### config.mk
export PLATFORM = asap7
export DESIGN_NAME = ser_seq_ctrl
export DESIGN_NICKNAME = d
export VERILOG_FILES = /design/src/rtl/ser_seq_pkg.sv /design/src/rtl/ser_seq_rr_arb.sv /design/src/rtl/ser_seq_ctrl.sv
export SDC_FILE = /design/constraint.sdc
export NUM_CORES = 1
export LEC_CHECK = 0
export BUFFER_PORTS_ARGS = -buffer_cell BUFx2_ASAP7_75t_R
export CAP_MARGIN = 5
export CORE_ASPECT_RATIO = 0.6
export CORE_MARGIN = 0.75
export CORE_UTILIZATION = 45
export CORNER = TC
export CTS_CLUSTER_SIZE = 14
export DETAILED_ROUTE_END_ITERATION = 10
export GPL_TIMING_DRIVEN = 0
export PLACE_DENSITY = 0.75
export SYNTH_ARGS = -nofsm -noshare
export SYNTH_HDL_FRONTEND = slang
export SYNTH_SLANG_ARGS = --single-unit
### constraint.sdc
# times in ps, capacitances in fF
create_clock -name clk -period 288 [get_ports clk]
set_clock_uncertainty 20 [all_clocks]
set_input_delay 14.4 -clock clk [delete_from_list [all_inputs] [get_ports clk]]
set_output_delay 14.4 -clock clk [all_outputs]
set_load 2 [all_outputs]
### src/rtl/ser_seq_pkg.sv
// Shared types and default constants for the serial read sequencer.
package ser_seq_pkg;

  localparam int NBITS_DEF = 8;
  localparam int DIV_DEF   = 4;

  typedef enum logic [1:0] {
    ST_IDLE  = 2'd0,
    ST_SETUP = 2'd1,
    ST_SHIFT = 2'd2,
    ST_DONE  = 2'd3
  } state_t;

  function automatic logic [1:0] id_onehot(input logic id);
    return id ? 2'b10 : 2'b01;
  endfunction

endpackage

### src/rtl/ser_seq_rr_arb.sv
// Two-way round-robin arbiter; the tie-break pointer flips away from whoever was last granted.
module ser_seq_rr_arb (
  input  logic       clk,
  input  logic       rst_n,
  input  logic [1:0] req,
  input  logic       update,
  input  logic       upd_id,
  output logic       win_id,
  output logic       any_req
);

  logic prio;

  always_comb begin
    any_req = |req;
    win_id  = (req == 2'b11) ? prio : req[1];
  end

  always_ff @(posedge clk) begin
    if (!rst_n) begin
      prio <= 1'b0;
    end else if (update) begin
      prio <= ~upd_id;
    end
  end

endmodule

### src/rtl/ser_seq_ctrl.sv
// Serial read sequencer: arbitrates two requesters and shifts in one word per grant.
// Optional odd-parity bit period enabled with `define SER_SEQ_PARITY_EN.
module ser_seq_ctrl
  import ser_seq_pkg::*;
#(
  parameter int NBITS = NBITS_DEF,
  parameter int DIV   = DIV_DEF
) (
  input  logic             clk,
  input  logic             rst_n,
  input  logic [1:0]       req,
  input  logic [3:0]       addr0,
  input  logic [3:0]       addr1,
  output logic [1:0]       gnt,
  output logic             busy,
  output logic             ser_sel_n,
  output logic             ser_sclk,
  output logic [3:0]       ser_addr,
  input  logic             ser_sdi,
  output logic [NBITS-1:0] rd_data,
  output logic             rd_valid,
  output logic             rd_id,
  output logic             par_err,
  output state_t           dbg_state
);

  // Handshake: req is a level held until its one-cycle gnt pulse; dropping it
  // before gnt withdraws it. rd_valid is a one-cycle pulse with no backpressure.

`ifdef SER_SEQ_PARITY_EN
  localparam int NPER = NBITS + 1;
`else
  localparam int NPER = NBITS;
`endif
  localparam int DW = $clog2(DIV);
  localparam int BW = $clog2(NPER + 1);
  localparam logic [DW-1:0] DIV_LAST = DW'(DIV - 1);
  localparam logic [DW-1:0] DIV_HALF = DW'(DIV / 2);
  localparam logic [BW-1:0] BIT_LAST = BW'(NPER - 1);
`ifdef SER_SEQ_PARITY_EN
  localparam logic [BW-1:0] BIT_PAR  = BW'(NBITS);
  logic par_bit;
`endif

  state_t           state;
  logic [DW-1:0]    div_cnt;
  logic [BW-1:0]    bit_cnt;
  logic [NBITS-1:0] shift_sr;
  logic             win_q;
  logic             win_id;
  logic             any_req;
  logic             grant_now;

  assign grant_now = (state == ST_SETUP) && req[win_q];
  assign busy      = (state != ST_IDLE);
  assign dbg_state = state;

  ser_seq_rr_arb u_arb (
    .clk     (clk),
    .rst_n   (rst_n),
    .req     (req),
    .update  (grant_now),
    .upd_id  (win_q),
    .win_id  (win_id),
    .any_req (any_req)
  );

  always_ff @(posedge clk) begin
    if (!rst_n) begin
      state     <= ST_IDLE;
      div_cnt   <= '0;
      bit_cnt   <= '0;
      shift_sr  <= '0;
      win_q     <= 1'b0;
      gnt       <= 2'b00;
      ser_sel_n <= 1'b1;
      ser_sclk  <= 1'b0;
      ser_addr  <= 4'd0;
      rd_data   <= '0;
      rd_valid  <= 1'b0;
      rd_id     <= 1'b0;
      par_err   <= 1'b0;
`ifdef SER_SEQ_PARITY_EN
      par_bit   <= 1'b0;
`endif
    end else begin
      gnt      <= 2'b00;
      rd_valid <= 1'b0;
      case (state)
        ST_IDLE: begin
          ser_sclk <= 1'b0;
          if (any_req) begin
            win_q <= win_id;
            state <= ST_SETUP;
          end
        end
        ST_SETUP: begin
          // The winner is re-checked here so a request dropped before gnt is withdrawn.
          if (req[win_q]) begin
            gnt       <= id_onehot(win_q);
            ser_addr  <= win_q ? addr1 : addr0;
            rd_id     <= win_q;
            ser_sel_n <= 1'b0;
            ser_sclk  <= 1'b0;
            div_cnt   <= '0;
            bit_cnt   <= '0;
            state     <= ST_SHIFT;
          end else begin
            state <= ST_IDLE;
          end
        end
        ST_SHIFT: begin
          if (div_cnt == DIV_LAST) begin
            div_cnt  <= '0;
            ser_sclk <= 1'b0;
`ifdef SER_SEQ_PARITY_EN
            if (bit_cnt == BIT_PAR) begin
              par_bit <= ser_sdi;
            end else begin
              shift_sr <= {shift_sr[NBITS-2:0], ser_sdi};
            end
`else
            shift_sr <= {shift_sr[NBITS-2:0], ser_sdi};
`endif
            if (bit_cnt == BIT_LAST) begin
              ser_sel_n <= 1'b1;
              state     <= ST_DONE;
            end else begin
              bit_cnt <= bit_cnt + 1'b1;
            end
          end else begin
            div_cnt  <= div_cnt + 1'b1;
            ser_sclk <= (div_cnt + 1'b1) >= DIV_HALF;
          end
        end
        ST_DONE: begin
          ser_sclk <= 1'b0;
          rd_valid <= 1'b1;
          rd_data  <= shift_sr;
`ifdef SER_SEQ_PARITY_EN
          // Odd parity: an even count of ones across data plus parity is an error.
          par_err  <= ~(^shift_sr ^ par_bit);
`else
          par_err  <= 1'b0;
`endif
          state    <= ST_IDLE;
        end
        default: state <= ST_IDLE;
      endcase
    end
  end

endmodule
### asap7_excerpts/config.mk
# Excerpt of asap7/config.mk
# The design's config.mk overrides what is set with ?=.
export DONT_USE_CELLS          = *x1p*_ASAP7* *xp*_ASAP7*
export DONT_USE_CELLS          += SDF* ICG*
export PLACE_DENSITY ?= 0.60
export MIN_ROUTING_LAYER       ?= M2
export MIN_CLK_ROUTING_LAYER   ?= M4
export MAX_ROUTING_LAYER       ?= M7
### asap7_excerpts/tech.lef
# Excerpt of asap7/lef/asap7_tech_1x_201209.lef
LAYER M1
  TYPE ROUTING ;
  DIRECTION VERTICAL ;
  PITCH 0.036 ;
  WIDTH 0.018 ;
END M1
LAYER M2
  TYPE ROUTING ;
  DIRECTION HORIZONTAL ;
  WIDTH 0.018 ;
  PITCH 0.045 0.036 ;
END M2
LAYER M3
  TYPE ROUTING ;
  DIRECTION VERTICAL ;
  PITCH 0.036 ;
  WIDTH 0.018 ;
END M3
LAYER M4
  TYPE ROUTING ;
  DIRECTION HORIZONTAL ;
  PITCH 0.048 ;
  WIDTH 0.024 ;
END M4
LAYER M5
  TYPE ROUTING ;
  DIRECTION VERTICAL ;
  PITCH 0.048 ;
  WIDTH 0.024 ;
END M5
LAYER M6
  TYPE ROUTING ;
  DIRECTION HORIZONTAL ;
  PITCH 0.064 ;
  WIDTH 0.032 ;
END M6
LAYER M7
  TYPE ROUTING ;
  DIRECTION VERTICAL ;
  PITCH 0.064 ;
  WIDTH 0.032 ;
  TYPE ROUTING ;
  DIRECTION VERTICAL ;
END M7
# Excerpt of asap7/lef/asap7sc7p5t_28_R_1x_220121a.lef
SITE asap7sc7p5t
  CLASS CORE ;
  SIZE 0.054 BY 0.270 ;
END asap7sc7p5t
### asap7_excerpts/setRC.tcl
# Excerpt of asap7/setRC.tcl
# Resistance in kohm and capacitance in fF, per um of wire. Final timing uses extracted values instead.
set_layer_rc -layer M2 -resistance 4.62311E-02 -capacitance 1.84542E-01
set_layer_rc -layer M3 -resistance 3.63251E-02 -capacitance 1.53955E-01
set_layer_rc -layer M4 -resistance 2.03083E-02 -capacitance 1.89434E-01
set_layer_rc -layer M5 -resistance 1.93005E-02 -capacitance 1.71593E-01
set_layer_rc -layer M6 -resistance 1.18619E-02 -capacitance 1.76146E-01
set_layer_rc -layer M7 -resistance 1.25311E-02 -capacitance 1.47030E-01
set_wire_rc -signal -resistance 3.23151E-02 -capacitance 1.73323E-01
set_wire_rc -clock -resistance 5.13971E-02 -capacitance 1.44549E-01
### asap7_excerpts/cells.lib
/* An excerpt, not the whole library; the values are those that the flow read. It holds, for a
   selection of cell families, the type with the most total area after synthesis (run 1). Some cells
   of the worst setup path after synthesis (run 1) are included. Some of that path's arcs have their
   delay table, with only the index points near the path's slews and loads. The other tables are
   samples, cut to their first index points. All files have the units and conditions of the first.
   Everything else is left out. */
/* asap7/lib/NLDM/asap7sc7p5t_INVBUF_RVT_TT_nldm_220122.lib.gz */
library (asap7sc7p5t_INVBUF_RVT_TT_nldm_211120) {
  delay_model : table_lookup;
  capacitive_load_unit (1,ff);
  leakage_power_unit : "1pW";
  time_unit : "1ps";
  voltage_unit : "1V";
  input_threshold_pct_fall : 50;
  input_threshold_pct_rise : 50;
  nom_temperature : 25;
  nom_voltage : 0.7;
  output_threshold_pct_fall : 50;
  output_threshold_pct_rise : 50;
  slew_lower_threshold_pct_fall : 10;
  slew_lower_threshold_pct_rise : 10;
  slew_upper_threshold_pct_fall : 90;
  slew_upper_threshold_pct_rise : 90;
  operating_conditions (PVT_0P7V_25C) {
    process : 1;
    temperature : 25;
    voltage : 0.7;
  }
  lu_table_template (delay_template_7x7_x1) {
    variable_1 : input_net_transition;
    variable_2 : total_output_net_capacitance;
  }
  cell (BUFx3_ASAP7_75t_R) {
    area : 0.08748;
    pin (Y) {
      direction : output;
      function : "A";
      max_capacitance : 92.16;
      timing () {
        related_pin : "A";
        timing_sense : positive_unate;
        timing_type : combinational;
        cell_rise (delay_template_7x7_x1) {
          index_1 ("20, 40");
          index_2 ("5.76, 11.52");
          values ( \
            "26.961, 34.7612", \
            "32.3295, 40.228" \
          );
        }
      }
    }
    pin (A) {
      direction : input;
      capacitance : 0.62959;
      rise_capacitance : 0.62959;
      fall_capacitance : 0.629566;
    }
  }
  cell (INVx1_ASAP7_75t_R) {
    area : 0.04374;
    leakage_power () {
      value : 51.1588;
    }
    pin (Y) {
      direction : output;
      function : "!A";
      max_capacitance : 46.08;
    }
    pin (A) {
      direction : input;
      capacitance : 0.619928;
      rise_capacitance : 0.619928;
      fall_capacitance : 0.619647;
    }
  }
}
/* asap7/lib/NLDM/asap7sc7p5t_OA_RVT_TT_nldm_211120.lib.gz */
library (asap7sc7p5t_OA_RVT_TT_nldm_211120) {
  lu_table_template (delay_template_7x7_x1) {
    variable_1 : input_net_transition;
    variable_2 : total_output_net_capacitance;
  }
  cell (OA211x2_ASAP7_75t_R) {
    area : 0.11664;
    leakage_power () {
      value : 158.446;
    }
    pin (Y) {
      direction : output;
      function : "(A1 * B * C) + (A2 * B * C)";
      max_capacitance : 92.16;
    }
    pin (A1) {
      direction : input;
      capacitance : 0.488092;
      rise_capacitance : 0.483123;
      fall_capacitance : 0.488092;
    }
    pin (A2) {
      direction : input;
      capacitance : 0.516908;
      rise_capacitance : 0.516651;
      fall_capacitance : 0.516908;
    }
    pin (B) {
      direction : input;
      capacitance : 0.393812;
      rise_capacitance : 0.393812;
      fall_capacitance : 0.387549;
    }
    pin (C) {
      direction : input;
      capacitance : 0.404454;
      rise_capacitance : 0.404454;
      fall_capacitance : 0.395856;
    }
  }
  cell (OA21x2_ASAP7_75t_R) {
    area : 0.10206;
    pin (Y) {
      direction : output;
      function : "(A1 * B) + (A2 * B)";
      max_capacitance : 92.16;
      timing () {
        related_pin : "A2";
        timing_sense : positive_unate;
        timing_type : combinational;
        cell_rise (delay_template_7x7_x1) {
          index_1 ("5, 10, 20");
          index_2 ("1.44, 2.88");
          values ( \
            "20.4887, 24.1613", \
            "21.9589, 25.6327", \
            "25.0815, 28.7889" \
          );
        }
      }
    }
    pin (A1) {
      direction : input;
      capacitance : 0.554684;
      rise_capacitance : 0.547145;
      fall_capacitance : 0.554684;
    }
    pin (A2) {
      direction : input;
      capacitance : 0.584891;
      rise_capacitance : 0.583924;
      fall_capacitance : 0.584891;
    }
    pin (B) {
      direction : input;
      capacitance : 0.572654;
      rise_capacitance : 0.572654;
      fall_capacitance : 0.565111;
    }
  }
}
/* asap7/lib/NLDM/asap7sc7p5t_SEQ_RVT_TT_nldm_220123.lib */
library (asap7sc7p5t_SEQ_RVT_TT_nldm_220123) {
  lu_table_template (delay_template_7x7) {
    variable_1 : input_net_transition;
    variable_2 : total_output_net_capacitance;
  }
  power_lut_template (passive_power_template_7x1) {
    variable_1 : input_transition_time;
  }
  cell (DFFHQNx1_ASAP7_75t_R) {
    area : 0.2916;
    leakage_power () {
      value : 229.737;
    }
    pin (QN) {
      direction : output;
      function : "IQN";
      max_capacitance : 46.08;
      timing () {
        related_pin : "CLK";
        timing_sense : non_unate;
        timing_type : rising_edge;
        cell_rise (delay_template_7x7) {
          index_1 ("5, 10");
          index_2 ("1.44, 2.88, 5.76");
          values ( \
            "51.7585, 59.6949, 73.0025", \
            "53.4897, 61.4278, 74.7336" \
          );
        }
      }
    }
    pin (CLK) {
      direction : input;
      capacitance : 0.474736;
      rise_capacitance : 0.474467;
      fall_capacitance : 0.474736;
      internal_power () {
        when : "(!D * !QN)";
        fall_power (passive_power_template_7x1) {
          index_1 ("5, 10");
          values ( \
            "0.573837, 0.570405" \
          );
        }
      }
    }
    pin (D) {
      direction : input;
      capacitance : 0.558822;
      rise_capacitance : 0.558822;
      fall_capacitance : 0.555706;
    }
    ff (IQN,IQNN) {
      clocked_on : "CLK";
      next_state : "!D";
    }
  }
}
/* asap7/lib/NLDM/asap7sc7p5t_SIMPLE_RVT_TT_nldm_211120.lib.gz */
library (asap7sc7p5t_SIMPLE_RVT_TT_nldm_211120) {
  lu_table_template (delay_template_7x7_x1) {
    variable_1 : input_net_transition;
    variable_2 : total_output_net_capacitance;
  }
  cell (AND3x1_ASAP7_75t_R) {
    area : 0.08748;
    leakage_power () {
      value : 100.76;
    }
    pin (Y) {
      direction : output;
      function : "(A * B * C)";
      max_capacitance : 46.08;
      timing () {
        related_pin : "A";
        timing_sense : positive_unate;
        timing_type : combinational;
        cell_rise (delay_template_7x7_x1) {
          index_1 ("10, 20, 40, 80");
          index_2 ("1.44, 2.88");
          values ( \
            "27.0287, 33.423", \
            "29.7847, 36.242", \
            "34.7693, 41.3084", \
            "41.366, 47.9587" \
          );
        }
      }
    }
    pin (A) {
      direction : input;
      capacitance : 0.589755;
      rise_capacitance : 0.589102;
      fall_capacitance : 0.589755;
    }
    pin (B) {
      direction : input;
      capacitance : 0.553015;
      rise_capacitance : 0.553015;
      fall_capacitance : 0.541101;
    }
    pin (C) {
      direction : input;
      capacitance : 0.55229;
      rise_capacitance : 0.55229;
      fall_capacitance : 0.539277;
    }
  }
  cell (AND4x2_ASAP7_75t_R) {
    area : 0.11664;
    pin (Y) {
      direction : output;
      function : "(A * B * C * D)";
      max_capacitance : 92.16;
      timing () {
        related_pin : "C";
        timing_sense : positive_unate;
        timing_type : combinational;
        cell_rise (delay_template_7x7_x1) {
          index_1 ("20, 40");
          index_2 ("1.44, 2.88, 5.76");
          values ( \
            "38.2882, 43.0265, 50.7215", \
            "41.8059, 46.535, 54.1687" \
          );
        }
      }
    }
    pin (A) {
      direction : input;
      capacitance : 0.594102;
      rise_capacitance : 0.593134;
      fall_capacitance : 0.594102;
    }
    pin (B) {
      direction : input;
      capacitance : 0.551155;
      rise_capacitance : 0.551155;
      fall_capacitance : 0.540222;
    }
    pin (C) {
      direction : input;
      capacitance : 0.548683;
      rise_capacitance : 0.548683;
      fall_capacitance : 0.536434;
    }
    pin (D) {
      direction : input;
      capacitance : 0.565816;
      rise_capacitance : 0.565816;
      fall_capacitance : 0.553128;
    }
  }
  cell (NAND2x1_ASAP7_75t_R) {
    area : 0.08748;
    leakage_power () {
      value : 91.2355;
    }
    pin (Y) {
      direction : output;
      function : "(!A) + (!B)";
      max_capacitance : 46.08;
    }
    pin (A) {
      direction : input;
      capacitance : 0.990183;
      rise_capacitance : 0.990183;
      fall_capacitance : 0.953971;
    }
    pin (B) {
      direction : input;
      capacitance : 0.990331;
      rise_capacitance : 0.988843;
      fall_capacitance : 0.990331;
    }
  }
}
* Word-level counts from Yosys, hierarchy flattened
Cells that the tools add are included.
** Cells by class
- $add $sub $neg :: 2
- Order comparisons :: 2
- Equality and inequality tests :: 11
- Mux-type cells :: 24
- Bitwise gates (word level) :: 1
- Reduce and logical (&&, ||, !) cells :: 14
** Operators with widths (count)
- $mux W4 :: 4
- $mux W2 :: 7
- $eq A2 B2 Y1 const B :: 4
- $mux W1 :: 8
- $ne A2 B2 Y1 const B :: 4
- $pmux W2 S4 :: 1
- $pmux W4 S2 :: 1
- $reduce_and A2 Y1 :: 4
- $reduce_and A4 Y1 :: 2
- $reduce_and A3 Y1 :: 2
- $add A4 B1 Y4 const B :: 1
- $eq A4 B3 Y1 const B :: 1
- $pmux W2 S2 :: 1
- $reduce_bool A2 Y1 :: 2
- $reduce_or A2 Y1 :: 2
- $pmux W1 S3 :: 1
- $add A2 B1 Y2 const B :: 1
- $eq A2 B1 Y1 const B :: 1
- $ge A2 B2 Y1 const B :: 1
- $logic_not A2 Y1 :: 1
- $lt A1 B2 Y1 const B :: 1
- $ne A2 B1 Y1 const B :: 1
- $pmux W1 S2 :: 1
- $logic_and A1 B1 Y1 :: 1
- $not A1 Y1 :: 1
** Storage, ports and cells
- Register bits after elaboration :: 36
- Input bits :: 13
- Output and inout port bits :: 22

* Logic depth before layout (Yosys ltp)
Gate-level depths: netlist (run 1).
- Depth in word-level cells :: 4
- Gate-level depth with buffers :: 6
- Mapped depth without buffers :: 4

* Cells and area by module
A second synthesis (run 1) with hierarchy kept.
** Unflattened totals
- Cell total of the unflattened synthesis :: 185
- Area total of the unflattened synthesis :: 23.284 um^2
** By module, submodules not included
- ser_seq_ctrl :: times used 1, cells each 178, area an instance 22.512 um^2, seq. area each 10.206 um^2
- ser_seq_rr_arb :: times used 1, cells each 7, area an instance 0.773 um^2, seq. area each 0.292 um^2

* Worst setup path before layout (run 1)
Ideal clock, no wire load.
- Path kind :: register to register
- Start :: register state[0] (netlist: dbg_state[0])
- End :: register bit_cnt[0]
- Arrival time :: 205.8 ps
- Required time :: 249.9 ps
- Setup slack :: 44.1 ps
- Stages on the path, launching flop included :: 6
- Clock period less this slack :: 243.9 ps
- Cell sequence :: DFFHQNx1 -> BUFx3 -> AND3x1 -> BUFx3 -> AND4x2 -> OA21x2
** Between the ends
- Longest elaborated chain between the ends :: 3
- Elaborated cells on any way between the ends :: 8
- Those cells by class :: eq/ne: 5; mux: 1; reduce/logical: 2
** RTL lines
- start, declared :: RTL line ser_seq_ctrl.sv:45 : state_t state;
- start signal, assigned :: RTL line ser_seq_ctrl.sv:70 : state <= ST_IDLE;
- start signal, assigned :: RTL line ser_seq_ctrl.sv:94 : state <= ST_SETUP;
- start signal, assigned :: RTL line ser_seq_ctrl.sv:107 : state <= ST_SHIFT;
- $eq A2 B2 Y1 or $eq A2 B1 Y1 (tied branches) :: RTL line ser_seq_ctrl.sv:89 : case (state)
- $ne A2 B2 Y1 (no line), or another cell as far along
- $reduce_and A4 Y1 (no line)
- end signal, assigned :: RTL line ser_seq_ctrl.sv:129 : bit_cnt <= bit_cnt + 1'b1;
- end, declared :: RTL line ser_seq_ctrl.sv:47 : logic [BW-1:0] bit_cnt;
Parallel ways exist; a longest one is shown, timed or not.
A chain may end at the register's enable or synchronous reset.

* Worst setup path in the final report (run 1)
- Start :: register state[0] (netlist: dbg_state[0])
- End :: register rd_data[6]
** Between the ends
- Longest elaborated chain between the ends :: 1
** RTL lines
- $eq A2 B2 Y1 :: RTL line ser_seq_ctrl.sv:89
- end signal, assigned :: RTL line ser_seq_ctrl.sv:139 : rd_data <= shift_sr;
- end, declared :: RTL line ser_seq_ctrl.sv:20 : output logic [NBITS-1:0] rd_data,
Every way passes these cells.

* Use of the excerpt's cells after synthesis (run 1)
** Cells by type
- DFFHQNx1 :: count 36, area 10.498 um^2
- OA211x2 :: count 19, area 2.216 um^2
- NAND2x1 :: count 20, area 1.750 um^2
- OA21x2 :: count 13, area 1.327 um^2
- INVx1 :: count 30, area 1.312 um^2
- AND3x1 :: count 8, area 0.700 um^2
- AND4x2 :: count 4, area 0.467 um^2
- BUFx3 :: count 3, area 0.262 um^2
- other types (21) :: count 45, area 4.841 um^2
- total :: count 178, area 23.372 um^2

* Worst setup path after synthesis (run 1), arc by arc
Ideal clock, no wire load.
** Start of the path
- Path kind :: register to register
- Launch clock arrival :: 0.0 ps
** Arc by arc
- DFFHQNx1 :: arc CLK->QN, edges rise->rise, input slew 0.0 ps, load 1.82 fF, cell delay 52.1 ps, output arrival 52.1 ps
- BUFx3 :: arc A->Y, edges rise->rise, input slew 28.1 ps, load 6.98 fF, cell delay 30.8 ps, output arrival 82.9 ps
- AND3x1 :: arc A->Y, edges rise->rise, input slew 24.8 ps, load 2.23 fF, cell delay 34.5 ps, output arrival 117.5 ps
- BUFx3 :: arc A->Y, edges rise->rise, input slew 25.6 ps, load 7.67 fF, cell delay 31.1 ps, output arrival 148.5 ps
- AND4x2 :: arc C->Y, edges rise->rise, input slew 26.7 ps, load 0.58 fF, cell delay 36.7 ps, output arrival 185.2 ps
- OA21x2 :: arc A2->Y, edges rise->rise, input slew 12.9 ps, load 0.56 fF, cell delay 20.6 ps, output arrival 205.8 ps
** At the end point
- Arrival time :: 205.8 ps
- Required time :: 249.9 ps
- Setup slack :: 44.1 ps

==> results of run 1 <==
==> area by class of cell <==
| class | count | share of cell area, % |
|---|---|---|
| flip-flops and latches | 36 | 35.3 |
| multi-input cells | 98 | 34.7 |
| repair buffers | 59 | 14.5 |
| inverters | 32 | 5.10 |
| well taps | 40 | 3.92 |
| plain buffers | 11 | 3.33 |
| clock buffers | 8 | 2.99 |
| tie cells | 1 | 0.147 |
==> metal layers <==
layer  GRT usage, %  vias to the layer above
M3             12.3                       91
M1                -                      728
M2             18.2                      931
M7                0                        -
M4             3.32                       19
M6                0                        0
M5             2.80                        0
==> timing repair <==
item | CTS | global route
hold buffers | 25 | 1
endpoints found under the hold margin | 15 | 1
setup buffers | 0 | 0
==> report_power, final <==
group          internal (mW)  switching, mW  total [mW]
combinational         0.0215         0.0216      0.0431
sequential             0.154        0.00241       0.156
clock                 0.0529         0.0483       0.101
total                  0.228         0.0723       0.300
==> Yosys cell counts (all sizes together) <==
library cell / count
DFFHQN: 36
INV: 32
NAND2: 20
OA211: 19
OA21: 13
BUF: 11
AND3: 8
AND2: 6
AND4: 5
AO22: 4
AOI21: 3
OR3: 3
OR4: 3
AO21: 2
AO32: 2
AOI211: 2
NOR2: 2
AND5: 1
NOR3: 1
OA31: 1
OAI21: 1
OR2: 1
TIELO: 1
XOR2: 1
==> flip-flops by register name, summed over array words and instances (netlist names) <==
signal / flops
bit_cnt: 4
dbg_state: 2
div_cnt: 2
gnt: 2
rd_data: 8
rd_id: 1
rd_valid: 1
ser_addr: 4
ser_sclk: 1
ser_sel_n: 1
shift_sr: 8
u_arb.prio: 1
win_q: 1
==> stage by stage <==
step	util, %	cells	total power [mW]
3_5_place_dp	53.7	251	0.200
2_1_floorplan	-	178	0.189
3_3_place_gp	53.7	251	0.200
5_1_grt	59.3	285	0.307
4_1_cts	59.1	284	0.301
6_report	59.3	285	0.300
==> worst max-delay path, stage by stage (launching register included) <==
cell      delay [ps]
DFFHQNx1          63
BUFx3             32
NOR2x1            43
BUFx2             48
NAND2x1           14
OA211x2           27
==> worst max path at each step <==
stage | slack (ps) | to | cells past startpoint
2_1_floorplan | 44 | bit_cnt[0]$_SDFFE_PN0P_ | 5
3_3_place_gp | 29 | rd_data[6]$_SDFFE_PN0P_ | 5
3_5_place_dp | 29 | rd_data[6]$_SDFFE_PN0P_ | 5
4_1_cts | 27 | rd_data[6]$_SDFFE_PN0P_ | 5
5_1_grt | 14 | rd_data[6]$_SDFFE_PN0P_ | 5
6_report | 24 | rd_data[6]$_SDFFE_PN0P_ | 5
==> layout by cell type, fill, tap and decap left out, types with 2 or more instances in the layout <==
cell	netlist	layout
AND4x2	4	4
AO21x1	2	2
OR4x1	3	3
OA211x2	19	19
BUFx2	6	70
BUFx6f	2	2
OR3x1	3	3
AO22x1	4	4
NAND2x1	20	20
AOI211x1	2	2
AOI21x1	3	3
AO32x1	2	2
AND2x2	6	6
BUFx10	0	2
BUFx3	3	3
AND3x1	8	8
NOR2x1	2	2
DFFHQNx1	36	36
OA21x2	13	13
INVx1	30	30
==> cell families after synthesis <==
kind of cell	synth area share, %
other	0.187
XOR/XNOR	0.686
AND/OR/NAND/NOR	19.9
flip-flops	44.9
AO/OA/AOI/OAI	23.6
buffers and inverters	10.7
==> summary.txt, run 1 <==
Worst setup path
  • Reg2reg start: dbg_state[0]$_SDFFE_PN0P_
  • FF-to-FF setup slack: 24 ps
  • Required time worst endpoint: 309 ps
  • Reg2reg path depth: 5
  • Worst setup path category: reg2reg
  • Crit Path Max Fanout: 10
  • Worst reg2reg endpoint: rd_data[6]$_SDFFE_PN0P_
  • Startpoint Class: register
  • CP Data Arrival Time: 284 ps
  • CP Launch Point: dbg_state[0]$_SDFFE_PN0P_
  • Crit end category: register

Clocking
  • Clock-pin slew on the worst setup and hold paths: 34 ps
  • Total CTS buffers: 5
  • Clk buf depth: 2
  • Resize count post-CTS: 0
  • # H-tree levels: 2
  • CTS root buf: BUFx2
  • Skew-Pair Late Insertion Delay: 53 ps
  • CTS Sinks: 36
  • CTS tree: built

Drt
  • Detail Route Antenna Nets: 0
  • M2 Routed Length: 190 um
  • Drt drc: 0
  • Routed M4 length: 47 um
  • Iter 0 DRT Violations: 23
  • M3 Wirelength: 175 um
  • Routed len/inst: 1.51 um
  • Pre-antenna DRT Iters: 2
  • Highest routed layer: M5
  • Drt via density: 6.21
  • Total Wirelength: 429 um
  • Via count: 1769

Layout
  • P&R area growth vs syn: 27.2%
  • Final Cell Area: 29.7 um^2
  • Fill cells: 279
  • Nets: 257
  • Ratio of cells with drive above 1 in the final layout: 51.0%
  • Antenna cell count: 0
  • Sequential cell area: 10.5 um^2
  • Area used by multi-input combinational logic: 10.3 um^2

Hold path
  • Hold path start: rst_n
  • Hold Crit Depth: 4
  • WHS Endpoint: dbg_state[0]$_SDFFE_PN0P_
  • Worst min path class: in2reg

Global routing
  • Vias in the first global route: 1637
  • Largest net degree at the start of global routing: 12
  • First-pass GRT wire length: 703 um
  • GR Overflow Total: 0
  • Overall routing resource usage: 7.39%

Placed design
  • Dpl cell area: 26.9 um^2
  • Post-placement setup slack: 28.5 ps
  • Port buffer count: 33
  • Post-DP HPWL: 304 um
  • Routability congestion estimate: 0.552

STA
  • Setup TNS: 0 ps
  • Setup ws final: 24.5 ps
  • Final setup fails: 0
  • RSZ-0062 raised after global routing: no
  • Final min period: 264 ps
  • Normalized max-slew margin: 74.0%
  • Period Utilization, post-route: 91.5%
  • Slew @ Worst Pin: 83.4 ps
  • Fmax: 3.79 GHz
  • Fin. max-slew vios: 0
  • Worst hold slack: 3.11 ps
  • Final Hold Vio Count: 0

Logic synthesis
  • Cell taking the most area after synthesis: DFFHQNx1
  • Yosys warns: 1
  • Synthesized area per cell: 0.131 um^2
  • Register area share after synthesis: 44.9%
  • Post-synthesis cell area: 23.4 um^2
  • Top cells by area, synth: DFFHQNx1, OA211x2, NAND2x1
  • Top cell type's share of synthesized area: 44.9%
  • Post-Syn Instances: 178
  • Flops & latches, synth: 36
  • Syn Nets: 191
  • Synth cell types: 29

Power and ir drop
  • Max VDD drop: 0.00329 V
  • PwrDens: 10100 nW/um^2
  • Leak: 29.8 nW

Floorplan
  • Core footprint: 50.2 um^2
  • Die Y: 7.08 um
  • I/O pins: 35
  • Die area: 76.5 um^2
  • Chip width: 10.8 um
  • Row count: 20
  • Initial Utilization: 46.6%

Flow run
  • Max-Cap Viols: 0

Outcome
  • Status: completed
(Power assumes the default switching activity.)
==> inputs of run 2 (changes only) <==
--- a/config.mk
+++ b/config.mk
@@ -9,12 +9,12 @@
 export CAP_MARGIN = 5
 export CORE_ASPECT_RATIO = 0.6
 export CORE_MARGIN = 0.75
-export CORE_UTILIZATION = 45
+export CORE_UTILIZATION = 55
 export CORNER = TC
 export CTS_CLUSTER_SIZE = 14
 export DETAILED_ROUTE_END_ITERATION = 10
 export GPL_TIMING_DRIVEN = 0
-export PLACE_DENSITY = 0.75
+export PLACE_DENSITY = 0.87
 export SYNTH_ARGS = -nofsm -noshare
 export SYNTH_HDL_FRONTEND = slang
 export SYNTH_SLANG_ARGS = --single-unit
==> run 2 against run 1 <==
- non-clock buffer count unchanged
- cell count decreased by 1.8%
- maximum frequency increased by 0.60%
- die area decreased by 15%
- critical path depth unchanged
- design area decreased by 1.2%
- global-route usage increased by 1.5 points
- critical path type unchanged
- setup slack improved by 1.6 ps
- clock-buffer cell count decreased by 1
- via count increased by 3.1%
- sequential power about the same
==> summary.txt, run 2 (synthesis results as in run 1) <==
STA
  • Final min period: 262 ps (-1.58 ps)
  • RSZ-0062 raised after global routing: no
  • Normalized max-slew margin: 73.1% (-0.84 points)
  • Setup ws final: 26.1 ps (+1.58 ps)
  • Period Utilization, post-route: 91.0% (-0.55 points)
  • Slew @ Worst Pin: 86.0 ps (+2.68 ps)
  • Fmax: 3.82 GHz (+0.60%)
  • Final setup fails: 0 (unchanged)
  • Final Hold Vio Count: 0 (unchanged)
  • Fin. max-slew vios: 0 (unchanged)
  • Setup TNS: 0 ps (unchanged)

Power and ir drop
  • Internal Power: 211 uW (-7.6%)
  • Sw Pwr: 71.4 uW (-1.2%)
  • Max VDD drop: 0.00292 V (-11%)
  • Comb power frac: 15.3% (+0.9 points)
  • Clock share of power: 29.4% (-4.3 points)
  • Leak: 29.4 nW (-1.3%)
  • Reg power frac: 55.3% (+3.4 points)
  • Sw frac: 25.3% (+1.2 points)
  • PwrDens: 9600 nW/um^2 (-4.9%)

Drt
  • Via count: 1824 (+3.1%)
  • Detail Route Antenna Nets: 0 (unchanged)
  • Iter 0 DRT Violations: 57 (+150%)
  • Pre-antenna DRT Iters: 4 (+2)
  • Total Wirelength: 446 um (+4.0%)
  • Routed len/inst: 1.59 um (+5.8%)
  • Drt via density: 6.51 (+5.0%)
  • Drt drc: 0 (unchanged)

Placed design
  • Port buffer count: 33 (unchanged)
  • Dpl cell area: 26.8 um^2 (-0.43%)
  • DP Cell Count: 247 (-1.6%)
  • Post-placement setup slack: 28.2 ps (-0.287 ps)
  • Post-DP HPWL: 306 um (+0.89%)
  • Routability congestion estimate: 0.555 (+0.45%)

Worst setup path
  • Critical path cell sequence: BUFx3 -> NOR2x1 -> BUFx2 -> NAND2x1 -> OA211x2
  • CP Buf/Inv Count: 2 (unchanged)
  • Required time worst endpoint: 310 ps (+2 ps)
  • Crit path max-delay family: buffers and inverters
  • CP max stage delay: 62 ps (about the same)
  • Crit Path Max Fanout: 10 (unchanged)
  • Worst setup path category: reg2reg
  • Slowest cell on crit path: DFFHQNx1
  • Startpoint Class: register
  • Crit end category: register
  • CP Data Arrival Time: 284 ps (about the same)

Global routing
  • M2 usage: 20.8% (+2.7 points)
  • Largest net degree at the start of global routing: 11 (-1)
  • Gr busiest metal: M2
  • First-pass GRT wire length: 725 um (+3.1%)
  • M3 GRT Util: 15.9% (+3.6 points)
  • Vias in the first global route: 1645 (+0.49%)
  • M4 Resource Use GR: 4.22% (+0.90 points)
  • GR Overflow Total: 0 (unchanged)
  • Overall routing resource usage: 8.87% (+1.5 points)

Layout
  • Most frequent cells in the layout: BUFx2, DFFHQNx1, INVx1, NAND2x1, OA211x2
  • Nets: 257 (unchanged)
  • Biggest regs: rd_data (8), shift_sr (8)
  • Antenna cell count: 0 (unchanged)
  • Finished Layout Cells: 280 (-1.8%)
  • Fill cells: 212 (-24%)
  • Final Cell Area: 29.4 um^2 (-1.2%)
  • P&R area growth vs syn: 25.6%
  • Commonest non-fill, non-tap cell in the layout: BUFx2
  • Ratio of cells with drive above 1 in the final layout: 50.8% (-0.20 points)

Clocking
  • Skew-Pair Late Insertion Delay: 52 ps (about the same)
  • CTS root buf: BUFx2
  • CTS Sinks: 36 (unchanged)
  • # H-tree levels: 2 (unchanged)
  • CTS tree: built
  • Postcts setup bufs: 0 (unchanged)
  • Clock-pin slew on the worst setup and hold paths: 32 ps (-2 ps)
  • Resize count post-CTS: 0 (unchanged)
  • Clk buf depth: 2 (unchanged)
  • Total CTS buffers: 5 (unchanged)

Floorplan
  • Die Y: 6.55 um (-7.5%)
  • Core footprint: 40.7 um^2 (-19%)
  • Row count: 18 (-10%)
  • Chip width: 9.92 um (-8.2%)
  • Initial Utilization: 57.5% (+11 points)
  • Die area: 64.9 um^2 (-15%)
  • I/O pins: 35 (unchanged)

Hold path
  • Worst min path class: in2reg

Outcome
  • Status: completed

Flow run
  • Max-Cap Viols: 0 (unchanged)
==> run 2: cell types whose count changed in the layout (fill, tap and decap cells not counted) <==
cell / change
BUFx10: -1
BUFx4f: -1
BUFx2: +1
==> run 2: cell type report <==
class                      instances  area [um^2]  area share, %
tap                               36         1.05           3.57
multi-input combinational         98         10.3           35.2
inverter                          32         1.52           5.16
clock buffer                       7        0.642           2.18
tie                                1       0.0437          0.149
buffer                            11        0.991           3.38
timing repair buffer              59         4.30           14.6
sequential                        36         10.5           35.7
==> run 2: routing by layer <==
| layer | part of all wire [%] | routed length (um) |
|---|---|---|
| M2 | 40 | 177 |
| M3 | 45 | 199 |
| M4 | 12 | 54 |
| M5 | 3.4 | 15 |
| M6 | 0 | 0 |
| M7 | 0 | 0 |
==> run 2: metrics by stage <==
step	power [mW]	hold slack, ps	utilization, %
global placement	0.199	30.6	65.9
finish	0.282	3.74	72.2
global route	0.289	1.84	72.2
detailed placement	0.200	30.5	65.9
CTS	0.281	1.22	72.0
floorplan	0.189	0.630	-
==> run 2: power groups by stage <==
stage / Sequential, mW / Combinational, mW / Clock [mW]
after floorplan: 0.162 / 0.0269 / 0
after global placement: 0.162 / 0.0369 / 0
after detailed placement: 0.163 / 0.0372 / 0
after CTS: 0.156 / 0.0426 / 0.0826
after global routing: 0.156 / 0.0454 / 0.0871
final: 0.156 / 0.0432 / 0.0829
==> run 2: worst min-delay path, stage by stage <==
cell and delay (ps):
BUFx2 15, BUFx2 26, AND2x2 23, OA21x2 15
==> run 2: final timing paths <==
path | start | slack, ps | end | cells after the start
worst max-delay path | dbg_state[0]$_SDFFE_PN0P_ | 26 | rd_data[6]$_SDFFE_PN0P_ | 5
worst min-delay path | rst_n | 4 | dbg_state[0]$_SDFFE_PN0P_ | 4
worst max register to register | dbg_state[0]$_SDFFE_PN0P_ | 26 | rd_data[6]$_SDFFE_PN0P_ | 5
worst min register to register | bit_cnt[3]$_SDFFE_PN0P_ | 42 | bit_cnt[3]$_SDFFE_PN0P_ | 1
==> run 2: timing repair <==
item,CTS,global route
endpoints found under the setup margin,0,0
hold buffers,25,1
endpoints found under the hold margin,15,1
==> inputs of run 3 (changes only) <==
--- a/config.mk
+++ b/config.mk
@@ -8,7 +8,7 @@
 export BUFFER_PORTS_ARGS = -buffer_cell BUFx2_ASAP7_75t_R
 export CAP_MARGIN = 5
 export CORE_ASPECT_RATIO = 0.6
-export CORE_MARGIN = 0.75
+export CORE_MARGIN = 1
 export CORE_UTILIZATION = 55
 export CORNER = TC
 export CTS_CLUSTER_SIZE = 14
==> run 3 against run 2 <==
- first-iteration DRC count is 18% lower
- die area is 13% higher
- largest cell class unchanged
- design area is 0.60% higher
- cell count stayed put
- sequential power hardly changed
- non-clock buffer count is 1 lower
- sequential share of layout area is 0.21 points lower
- core utilization is 0.43 points higher
==> summary.txt, run 3 (synthesis results as in run 1) <==
Worst setup path
  • Startpoint Class: register
  • Reg2reg start: dbg_state[0]$_SDFFE_PN0P_
  • Worst setup path category: reg2reg
  • Reg2reg path depth: 5 (unchanged)
  • FF-to-FF setup slack: 28 ps (+2 ps)
  • Crit end category: register
  • Required time worst endpoint: 310 ps (about the same)
  • Crit Path Max Fanout: 10 (unchanged)
  • Worst reg2reg endpoint: rd_data[6]$_SDFFE_PN0P_
  • CP Launch Point: dbg_state[0]$_SDFFE_PN0P_
  • CP Data Arrival Time: 282 ps (-3 ps)
  • Crit path capture: rd_data[6]$_SDFFE_PN0P_

Layout
  • Biggest regs: rd_data (8), shift_sr (8)
  • Nets: 256 (-0.39%)
  • Antenna cell count: 0 (unchanged)
  • Most frequent cells in the layout: BUFx2, DFFHQNx1, INVx1, NAND2x1, OA211x2
  • Finished Layout Cells: 280 (unchanged)
  • Commonest non-fill, non-tap cell in the layout: BUFx2
  • P&R area growth vs syn: 26.4%
  • Ratio of cells with drive above 1 in the final layout: 50.8% (unchanged)

Clocking
  • Postcts setup bufs: 0 (unchanged)
  • CTS Sinks: 36 (unchanged)
  • CTS tree: built
  • # H-tree levels: 2 (unchanged)
  • CTS root buf: BUFx2
  • Clk buf depth: 2 (unchanged)
  • Total CTS buffers: 5 (unchanged)
  • Resize count post-CTS: 0 (unchanged)
  • Skew-Pair Late Insertion Delay: 53 ps (about the same)
  • Clock-pin slew on the worst setup and hold paths: 33 ps (about the same)

Power and ir drop
  • Sw frac: 24.4% (-0.88 points)
  • Max VDD drop: 0.00283 V (-3.0%)
  • Comb power frac: 14.3% (-1.0 points)
  • PwrDens: 10200 nW/um^2 (+6.2%)
  • Sw Pwr: 73.7 uW (+3.1%)
  • Internal Power: 228 uW (+8.1%)
  • Clock share of power: 34.0% (+4.6 points)
  • Final Power: 301 uW (+6.9%)
  • Leak: 29.7 nW (+1.0%)
  • Reg power frac: 51.7% (-3.6 points)

Drt
  • M3 Wirelength: 181 um (-9.0%)
  • M2 Routed Length: 182 um (+2.8%)
  • Via count: 1777 (-2.6%)
  • Iter 0 DRT Violations: 47 (-18%)
  • Pre-antenna DRT Iters: 2 (-2)
  • Total Wirelength: 442 um (-0.90%)
  • Routed M4 length: 61 um (+13%)
  • Drt via density: 6.35 (-2.6%)
  • Routed len/inst: 1.58 um (-0.90%)
  • Highest routed layer: M5
  • Drt drc: 0 (unchanged)
  • Detail Route Antenna Nets: 0 (unchanged)

Placed design
  • Routability congestion estimate: 0.512 (-7.7%)
  • Port buffer count: 33 (unchanged)
  • DP Cell Count: 247 (unchanged)
  • Post-DP HPWL: 301 um (-1.9%)

Floorplan
  • Row count: 18 (unchanged)
  • Die area: 73.4 um^2 (+13%)
  • Initial Utilization: 57.5% (unchanged)
  • Core footprint: 40.7 um^2 (unchanged)
  • I/O pins: 35 (unchanged)
  • Die Y: 7.05 um (+7.6%)
  • Chip width: 10.4 um (+5.0%)

Global routing
  • Largest net degree at the start of global routing: 12 (+1)
  • GR Overflow Total: 0 (unchanged)
  • First-pass GRT wire length: 744 um (+2.6%)
  • Vias in the first global route: 1644 (-0.061%)
  • Overall routing resource usage: 7.98% (-0.88 points)

STA
  • Fin. max-slew vios: 0 (unchanged)
  • Final setup fails: 0 (unchanged)
  • Final min period: 260 ps (-2.18 ps)
  • Period Utilization, post-route: 90.2% (-0.76 points)
  • Normalized max-slew margin: 74.0% (+0.85 points)
  • RSZ-0062 raised after global routing: no
  • Fmax: 3.85 GHz (+0.84%)
  • Final Hold Vio Count: 0 (unchanged)
  • Setup TNS: 0 ps (unchanged)
  • Slew @ Worst Pin: 83.3 ps (-2.72 ps)

Flow run
  • Max-Cap Viols: 0 (unchanged)

Hold path
  • Worst min path class: in2reg

Outcome
  • Status: completed
## run 3: changes by cell type in the layout (fill, tap and decap cells not counted)
cell    previous run  this run
BUFx10             1         2
BUFx2             71        69
BUFx4f             0         1
## run 3: timing repair
action	4_1_cts	5_1_grt
endpoints found under the setup margin	0	0
hold buffers	25	0
hold endpoints to repair	15	0
## run 3: critical path, stage by stage, from the launching register on
cell,delay (ps)
DFFHQNx1,63
BUFx3,32
NOR2x1,43
BUFx2,48
NAND2x1,14
OA211x2,27
## run 3: cell type report
cell class | instances | area, um^2
Fill cell | 203 | 11.1
Sequential cell | 36 | 10.5
Multi-Input combinational cell | 98 | 10.3
Timing Repair Buffer | 58 | 4.23
Inverter | 32 | 1.52
Tap cell | 36 | 1.05
Buffer | 11 | 0.991
Clock buffer | 8 | 0.889
Tie cell | 1 | 0.0437
## run 3: metal layers
layer  vias to the layer above  global-route usage (%)
M5                           0                    3.31
M7                           -                       0
M4                          20                    4.02
M3                         118                    12.9
M6                           0                       0
M2                         913                    19.4
M1                         726                       -
## run 3: stage by stage
stage          setup WS (ps)  instance area (um^2)  util, %  hold WS (ps)
3_3_place_gp            29.8                  26.8     65.9          30.6
5_1_grt                 21.7                  29.5     72.6         0.423
4_1_cts                 28.6                  29.5     72.6         0.116
6_report                28.2                  29.5     72.6          2.61
3_5_place_dp            30.5                  26.8     65.9          30.7
2_1_floorplan           44.1                  23.4        -         0.630
## run 3: worst min-delay path by stage
| stage | from | endpoint | slack [ps] | cells after the start |
|---|---|---|---|---|
| finish | rst_n | dbg_state[0]$_SDFFE_PN0P_ | 3 | 4 |
| global route | rst_n | dbg_state[0]$_SDFFE_PN0P_ | 0.4 | 4 |
| CTS | req[1] | dbg_state[0]$_SDFFE_PN0P_ | 0.1 | 4 |
| detailed placement | ser_sdi | shift_sr[0]$_SDFFE_PN0P_ | 31 | 2 |
| global placement | ser_sdi | shift_sr[0]$_SDFFE_PN0P_ | 31 | 2 |
| floorplan | rst_n | div_cnt[0]$_SDFFE_PN0P_ | 0.6 | 2 |
## run 3: power groups by stage
stage	combinational, mW	sequential [mW]	clock [mW]
floorplan	0.0269	0.162	0
global placement	0.0370	0.162	0
detailed placement	0.0372	0.163	0
CTS	0.0427	0.156	0.102
global route	0.0450	0.156	0.108
finish	0.0430	0.156	0.103
